[src/rtl/pe_pix_sender_pkg.sv]
// ------------------------------------------------------------------
// pe_pix_sender_pkg : shared widths, entry/job types and FSM states
// Rev 1.0
// ------------------------------------------------------------------
`default_nettype none

package pe_pix_sender_pkg;

  localparam int PIX_WD     = 8;
  localparam int BUS_PIX    = 4;
  localparam int BEAT_WD    = PIX_WD * BUS_PIX;
  localparam int JOB_ADDR_WD = 10;
  localparam int JOB_LEN_WD  = 8;

  localparam int FIFO_DEPTH = 2;
  localparam int CNT_WD     = 2;

  typedef logic [BEAT_WD-1:0] beat_t;

  typedef struct packed {
    beat_t data;
    logic  last;
  } pix_ent_t;

  typedef struct packed {
    logic [JOB_ADDR_WD-1:0] base;
    logic [JOB_ADDR_WD-1:0] stride;
    logic [JOB_LEN_WD-1:0]  len;
    logic [JOB_LEN_WD-1:0]  rep;
  } job_t;

  localparam logic [1:0] ST_IDLE  = 2'd0;
  localparam logic [1:0] ST_ISSUE = 2'd1;
  localparam logic [1:0] ST_DRAIN = 2'd2;
  localparam logic [1:0] ST_DONE  = 2'd3;

endpackage

`default_nettype wire

[src/rtl/pe_pix_sender_skid.sv]
// ------------------------------------------------------------------
// pix_skid_fifo : 2-entry {data, last} FIFO with registered head outputs
// Rev 1.0
// ------------------------------------------------------------------
`default_nettype none

module pix_skid_fifo
  import pe_pix_sender_pkg::*;
#(
  parameter int DATA_WD = 32
) (
  input  logic               i_clk,
  input  logic               i_rstn,
  input  logic               i_flush,
  input  logic               i_push,
  input  logic [DATA_WD-1:0] i_data,
  input  logic               i_last,
  input  logic               i_pop,
  output logic [DATA_WD-1:0] o_data,
  output logic               o_last,
  output logic               o_full,
  output logic               o_empty,
  output logic [CNT_WD-1:0]  o_cnt
);

  logic [DATA_WD-1:0] d0_q, d0_d, d1_q, d1_d;
  logic               l0_q, l0_d, l1_q, l1_d;
  logic [CNT_WD-1:0]  cnt_q, cnt_d;
  logic               do_pop, do_push;

  always_comb begin
    d0_d    = d0_q;
    d1_d    = d1_q;
    l0_d    = l0_q;
    l1_d    = l1_q;
    cnt_d   = cnt_q;
    do_pop  = i_pop & (cnt_q != '0);
    do_push = i_push & ((cnt_q != CNT_WD'(FIFO_DEPTH)) | do_pop);
    if (i_flush) begin
      cnt_d = '0;
    end else begin
      case ({do_push, do_pop})
        2'b10: begin
          if (cnt_q == '0) begin
            d0_d = i_data;
            l0_d = i_last;
          end else begin
            d1_d = i_data;
            l1_d = i_last;
          end
          cnt_d = cnt_q + CNT_WD'(1);
        end
        2'b01: begin
          d0_d  = d1_q;
          l0_d  = l1_q;
          cnt_d = cnt_q - CNT_WD'(1);
        end
        2'b11: begin
          // Occupancy is unchanged; the head advances and the new entry lands behind it.
          if (cnt_q == CNT_WD'(1)) begin
            d0_d = i_data;
            l0_d = i_last;
          end else begin
            d0_d = d1_q;
            l0_d = l1_q;
            d1_d = i_data;
            l1_d = i_last;
          end
        end
        default: ;
      endcase
    end
  end

  always_ff @(posedge i_clk or negedge i_rstn) begin
    if (!i_rstn) begin
      d0_q  <= '0;
      d1_q  <= '0;
      l0_q  <= 1'b0;
      l1_q  <= 1'b0;
      cnt_q <= '0;
    end else begin
      d0_q  <= d0_d;
      d1_q  <= d1_d;
      l0_q  <= l0_d;
      l1_q  <= l1_d;
      cnt_q <= cnt_d;
    end
  end

  assign o_data  = d0_q;
  assign o_last  = l0_q;
  assign o_cnt   = cnt_q;
  assign o_empty = (cnt_q == '0);
  assign o_full  = (cnt_q == CNT_WD'(FIFO_DEPTH));

endmodule

`default_nettype wire

[src/rtl/pe_pix_sender.sv]
// ------------------------------------------------------------------
// pe_pix_sender : streams strided SRAM beat runs (with replay) onto pbpix
// Rev 1.0
// ------------------------------------------------------------------
`default_nettype none

module pe_pix_sender #(
  parameter int PIX_WD  = 8,
  parameter int BUS_PIX = 4,
  parameter int ADDR_WD = 10,
  parameter int LEN_WD  = 8
) (
  input  logic                      i_clk,
  input  logic                      i_rstn,
  input  logic                      i_start,
  input  logic [ADDR_WD-1:0]        i_base,
  input  logic [ADDR_WD-1:0]        i_stride,
  input  logic [LEN_WD-1:0]         i_len,
  input  logic [LEN_WD-1:0]         i_rep,
  input  logic                      i_clear,
  output logic                      o_busy,
  output logic                      o_done,
  output logic                      o_sram_ce,
  output logic [ADDR_WD-1:0]        o_sram_addr,
  input  logic [PIX_WD*BUS_PIX-1:0] i_sram_rdata,
  output logic                      o_pix_val,
  input  logic                      i_pix_rdy,
  output logic [PIX_WD*BUS_PIX-1:0] o_pix_data,
  output logic                      o_pix_last
);

  import pe_pix_sender_pkg::*;

  logic [1:0]         state_q, state_d;
  logic [ADDR_WD-1:0] base_q, base_d, stride_q, stride_d, addr_q, addr_d;
  logic [LEN_WD-1:0]  len_q, len_d, rep_q, rep_d;
  logic [LEN_WD-1:0]  beat_cnt_q, beat_cnt_d, rep_cnt_q, rep_cnt_d;
  logic               inflight_q, inflight_d, inflight_last_q, inflight_last_d;

  logic               pop, push, issue, last_beat, last_pass;
  logic [CNT_WD:0]    occ;
  logic [CNT_WD-1:0]  fifo_cnt;
  logic               fifo_empty, fifo_full;

  assign pop  = o_pix_val & i_pix_rdy;
  // A read only lands when there is room for it, so the full guard never bites.
  assign push = inflight_q & (~fifo_full | pop);
  assign occ  = (CNT_WD+1)'(fifo_cnt) + (CNT_WD+1)'(inflight_q) - (CNT_WD+1)'(pop);
  assign issue = (state_q == ST_ISSUE) & ~i_clear & (occ < (CNT_WD+1)'(FIFO_DEPTH));
  assign last_beat = (beat_cnt_q == len_q);
  assign last_pass = (rep_cnt_q == rep_q);

  always_comb begin
    state_d         = state_q;
    base_d          = base_q;
    stride_d        = stride_q;
    len_d           = len_q;
    rep_d           = rep_q;
    addr_d          = addr_q;
    beat_cnt_d      = beat_cnt_q;
    rep_cnt_d       = rep_cnt_q;
    inflight_d      = 1'b0;
    inflight_last_d = 1'b0;
    if (i_clear) begin
      state_d = ST_IDLE;
    end else begin
      case (state_q)
        ST_IDLE: begin
          if (i_start) begin
            base_d     = i_base;
            stride_d   = i_stride;
            len_d      = i_len;
            rep_d      = i_rep;
            addr_d     = i_base;
            beat_cnt_d = '0;
            rep_cnt_d  = '0;
            state_d    = ST_ISSUE;
          end
        end
        ST_ISSUE: begin
          if (issue) begin
            inflight_d      = 1'b1;
            inflight_last_d = last_beat;
            if (last_beat) begin
              addr_d     = base_q;
              beat_cnt_d = '0;
              if (last_pass) state_d = ST_DRAIN;
              else rep_cnt_d = rep_cnt_q + LEN_WD'(1);
            end else begin
              addr_d     = addr_q + stride_q;
              beat_cnt_d = beat_cnt_q + LEN_WD'(1);
            end
          end
        end
        ST_DRAIN: begin
          // Finish as the final beat is taken, so o_done follows acceptance by one cycle.
          if (!inflight_q && (fifo_empty || (fifo_cnt == CNT_WD'(1) && pop)))
            state_d = ST_DONE;
        end
        ST_DONE:  state_d = ST_IDLE;
        default:  state_d = ST_IDLE;
      endcase
    end
  end

  always_ff @(posedge i_clk or negedge i_rstn) begin
    if (!i_rstn) begin
      state_q         <= ST_IDLE;
      base_q          <= '0;
      stride_q        <= '0;
      len_q           <= '0;
      rep_q           <= '0;
      addr_q          <= '0;
      beat_cnt_q      <= '0;
      rep_cnt_q       <= '0;
      inflight_q      <= 1'b0;
      inflight_last_q <= 1'b0;
    end else begin
      state_q         <= state_d;
      base_q          <= base_d;
      stride_q        <= stride_d;
      len_q           <= len_d;
      rep_q           <= rep_d;
      addr_q          <= addr_d;
      beat_cnt_q      <= beat_cnt_d;
      rep_cnt_q       <= rep_cnt_d;
      inflight_q      <= inflight_d;
      inflight_last_q <= inflight_last_d;
    end
  end

  pix_skid_fifo #(
    .DATA_WD (PIX_WD*BUS_PIX)
  ) u_fifo (
    .i_clk   (i_clk),
    .i_rstn  (i_rstn),
    .i_flush (i_clear),
    .i_push  (push),
    .i_data  (i_sram_rdata),
    .i_last  (inflight_last_q),
    .i_pop   (pop),
    .o_data  (o_pix_data),
    .o_last  (o_pix_last),
    .o_full  (fifo_full),
    .o_empty (fifo_empty),
    .o_cnt   (fifo_cnt)
  );

  assign o_pix_val   = ~fifo_empty;
  assign o_busy      = (state_q != ST_IDLE);
  assign o_done      = (state_q == ST_DONE);
  assign o_sram_ce   = issue;
  assign o_sram_addr = addr_q;

endmodule

`default_nettype wire

[config.mk]
export PLATFORM = asap7
export DESIGN_NAME = pe_pix_sender
export DESIGN_NICKNAME = d
export VERILOG_FILES = /design/src/rtl/pe_pix_sender_pkg.sv /design/src/rtl/pe_pix_sender_skid.sv /design/src/rtl/pe_pix_sender.sv
export SDC_FILE = /design/constraint.sdc
export NUM_CORES = 1
export LEC_CHECK = 0
export ABC_AREA = 1
export BUFFER_PORTS_ARGS = -buffer_cell BUFx2_ASAP7_75t_R
export CAP_MARGIN = 20
export CORE_MARGIN = 1.5
export CORE_UTILIZATION = 57
export CORNER = TC
export DETAILED_ROUTE_END_ITERATION = 10
export PLACE_DENSITY = 0.81
export SETUP_SLACK_MARGIN = 15.0
export SYNTH_ARGS = -nofsm -noshare
export SYNTH_HDL_FRONTEND = slang
export SYNTH_SLANG_ARGS = --single-unit
[constraint.sdc]
# times in ps, capacitances in fF
create_clock -name i_clk -period 360 [get_ports i_clk]
set_input_delay 18 -clock i_clk [delete_from_list [all_inputs] [get_ports i_clk]]
set_output_delay 18 -clock i_clk [all_outputs]
set_load 1 [all_outputs]
==> summary.md <==
| Metric | Value |
|---|---|
| First-pass GRT wire length | 3.86 mm |
| Required time of the critical path | 416 ps |
| Routed Antenna Nets | 0 |
| Largest family of logic cells by synthesized area | compound AO/OA/AOI/OAI gates |
| Clock power frac | 17.9% |
| Leak | 0.105 uW |
| Compound-Gate Fraction of Synth Area | 23.6% |
| Final setup viols | 0 |
| Layout Utilization | 80.2% |
| CTS Root Cell | BUFx4 |
| HP Class | input pin to flip-flop |
| Slew HR | 43.2% |
| Avg Cell Area, Syn | 0.145 sq um |
| Max-cap violations | 0 |
| Post-DP HPWL | 1.51 mm |
| Rows | 50 |
| Status | finished, final reports clean |
| H-tree depth | 4 |
| CP Max Fanout | 25 |
| RSZ-0062 raised after global routing | false |
| Period utilisation layout | 92.6% |
| Grt ovf | 0 |
| Xor-xnor portion of the synthesized cell area | 4.70% |
| Flop pwr share | 34.0% |
| Simple-gate share of the synthesized area | 18.7% |
| I/O Pins | 120 |
| Internal power | 1600 uW |
| Fmax | 3000 MHz |
| Final setup skew | 5.50 ps |
| Final hold violation count | 0 |
| Chip height | 16.8 um |
| Final Non-Filler Cells | 1368 |
| Adder and majority gate portion of the synthesized area | 0.307% |
| Core area | 187 sq um |
| Ys async rst share | 100% |
| Clock Path Buffers | 2 |
| Gr usage total | 10.3% |
| DR iter-0 viols | 189 |
| Endpoint class of the critical path | flip-flop |
| Synth cell types | 31 |
| Area Overhead vs Synth | 37.1% |
| Sw frac | 38.7% |
| Logic pwr share | 48.1% |
| P_sw | 1010 uW |
| Die Width | 16.8 um |
| Yosys reg bits | 134 |
| Sequential area share after synthesis | 46.5% |
| Drt drc | 0 |
| Vias in the first global route | 8109 |
| DP Area | 126 sq um |
| Placed cell count | 1092 |
| Die area | 284 sq um |
| Clock latency on the worst-skew pair | 84 ps |
| Setup TNS | 0 ps |
| Ys Warns | 1 |
| Largest net degree at the start of global routing | 72 |
| Port buffer count | 119 |
| # fillers | 822 |
| Vias | 8603 |
| NumNets Final | 1329 |
| Pre-antenna DRT Iters | 4 |
| CTS clk-pin slew, worst paths | 16 ps |
| GPL Wtd Cong | 0.542 |
| Final min period | 333 ps |
| Crit Path Category | flip-flop to flip-flop |
| Area of the mapped netlist | 109 sq um |
| Slew @ Worst Pin | 182 ps |
| Critical Path Start Type | flip-flop |
| TritonCTS clock tree | done |
| Share of cells above drive strength 1 | 38.8% |
| Initial Util | 58.5% |
| Final WL | 2.40 mm |
| Fin. max-slew vios | 0 |
| PD cells | 17500 mW/mm^2 |
| CTS Buf Count | 17 |
| Via density per instance | 6.29 |
| Detail-routed net length per standard cell | 1.75 um |
| Clock sink count | 134 |
| Final Cell Area | 150 sq um |
| Max rail drop VDD | 5640 uV |
| N_diodes | 0 |
| Synth Instances | 755 |
| Critical path arrival | 390 ps |
| Primary FF master, synth | DFFASRHQNx1 |
cell usage after synthesis, types with 4 or more instances:
cell type	count	area, sq um
NAND2x1	74	6.47
OAI22x1	34	4.96
AOI21x1	27	3.15
DFFASRHQNx1	134	50.8
AND3x1	13	1.14
OR3x1	7	0.612
XOR2x2	16	2.57
INVx1	89	3.89
OA21x2	10	1.02
AO21x1	78	6.82
OAI21x1	78	9.10
XNOR2x2	16	2.57
BUFx2	28	2.04
AND2x2	23	2.01
BUFx3	4	0.350
NOR2x1	101	8.84
power groups by stage:
stage	Combinational (uW)	Clock [uW]	Sequential [uW]
detailed placement	1130	0	896
finish	1260	468	891
global placement	1120	0	894
global route	1320	487	904
CTS	1240	470	887
floorplan	937	0	874
flip-flops by register name, summed over array words and instances, names as in the netlist:
name and flops:
u_fifo.l1_q 1, base_q 10, u_fifo.o_data 32, rep_q 8
rep_cnt_q 8, state_q 2, beat_cnt_q 8, u_fifo.o_last 1
len_q 8, inflight_q 1, o_sram_addr 10, stride_q 10
inflight_last_q 1, u_fifo.o_cnt 2, u_fifo.d1_q 32
placed cells by master, fill, tap and decap left out, types with 13 or more instances in the layout:
cell type and instances:
BUFx2 359, DFFASRHQNx1 134, TIEHIx1 134, NOR2x1 101, INVx1 88, AO21x1 78, OAI21x1 78, NAND2x1 74
OAI22x1 34, AOI21x1 27, AND2x2 23, BUFx10 22, XNOR2x2 16, XOR2x2 16, AND3x1 13
critical path, cell delays in order (launching register included):
cell and delay [ps]:
DFFASRHQNx1 77, BUFx3 31, NAND2x1 22, AND2x2 30
OA21x2 24, INVx1 29, BUFx6f 38, AO21x1 33
OAI22x1 14
logic make-up (layout without fill, tap and decap cells):
group,count (synthesis),count (layout)
compound gates,232,232
simple gates,229,229
flops,134,134
buf+inv,125,505
xor+xnor,32,32
fa+ha+maj,2,2
other cells,1,134
layer usage:
| layer | track usage (%) | vias to the layer above | part of all wire (%) | wire length [um] |
|---|---|---|---|---|
| M1 | - | 3313 | - | - |
| M2 | 22.7 | 4649 | 34 | 823 |
| M3 | 22.0 | 565 | 53 | 1260 |
| M4 | 2.48 | 76 | 9.9 | 237 |
| M5 | 2.82 | 0 | 3.2 | 76 |
| M6 | 0 | 0 | 0 | 0 |
| M7 | 0 | - | 0 | 0 |
path summary, 6_finish.rpt:
check                                            start                       endpoint  slack (ps)  cells after the start
max                        u_fifo.o_cnt[0]$_DFFE_PN0P_  u_fifo.o_data[21]$_DFFE_PN0P_          27                      8
min                                          i_base[8]          base_q[8]$_DFFE_PN0P_           3                      6
max in group asynchronous                       i_rstn    u_fifo.d1_q[19]$_DFFE_PN0P_         275                      5
min reg2reg                u_fifo.d1_q[17]$_DFFE_PN0P_    u_fifo.d1_q[17]$_DFFE_PN0P_          55                      1
min in group asynchronous                       i_rstn          base_q[6]$_DFFE_PN0P_           8                      5
max reg2reg                u_fifo.o_cnt[0]$_DFFE_PN0P_  u_fifo.o_data[21]$_DFFE_PN0P_          27                      8
per-stage QoR:
stage          hold slack [ps]  power (uW)  setup slack (ps)
2_1_floorplan            -3.16        1810              46.5
3_3_place_gp              42.5        2010              29.3
3_5_place_dp              42.8        2030              23.6
4_1_cts                  -33.1        2600              18.9
5_1_grt                  0.901        2720              15.7
6_report                  2.80        2620              26.5
final cells by class:
cell class	instances	area (sq um)	share of cell area [%]
inverters	92	4.13	2.76
clock inverters	7	0.642	0.429
flip-flops and latches	134	50.8	33.9
repair buffers	381	28.8	19.2
multi-input cells	495	51.7	34.6
clock buffers	25	4.84	3.23
tie cells	134	5.86	3.92
well taps	100	2.92	1.95
what timing repair did:
action	CTS	global route
hold buffers	228	13
setup endpoints to repair	1	1
pin swaps	0	1
endpoints found under the hold margin	185	12
setup buffers	2	1
(Power assumes the default switching activity.)
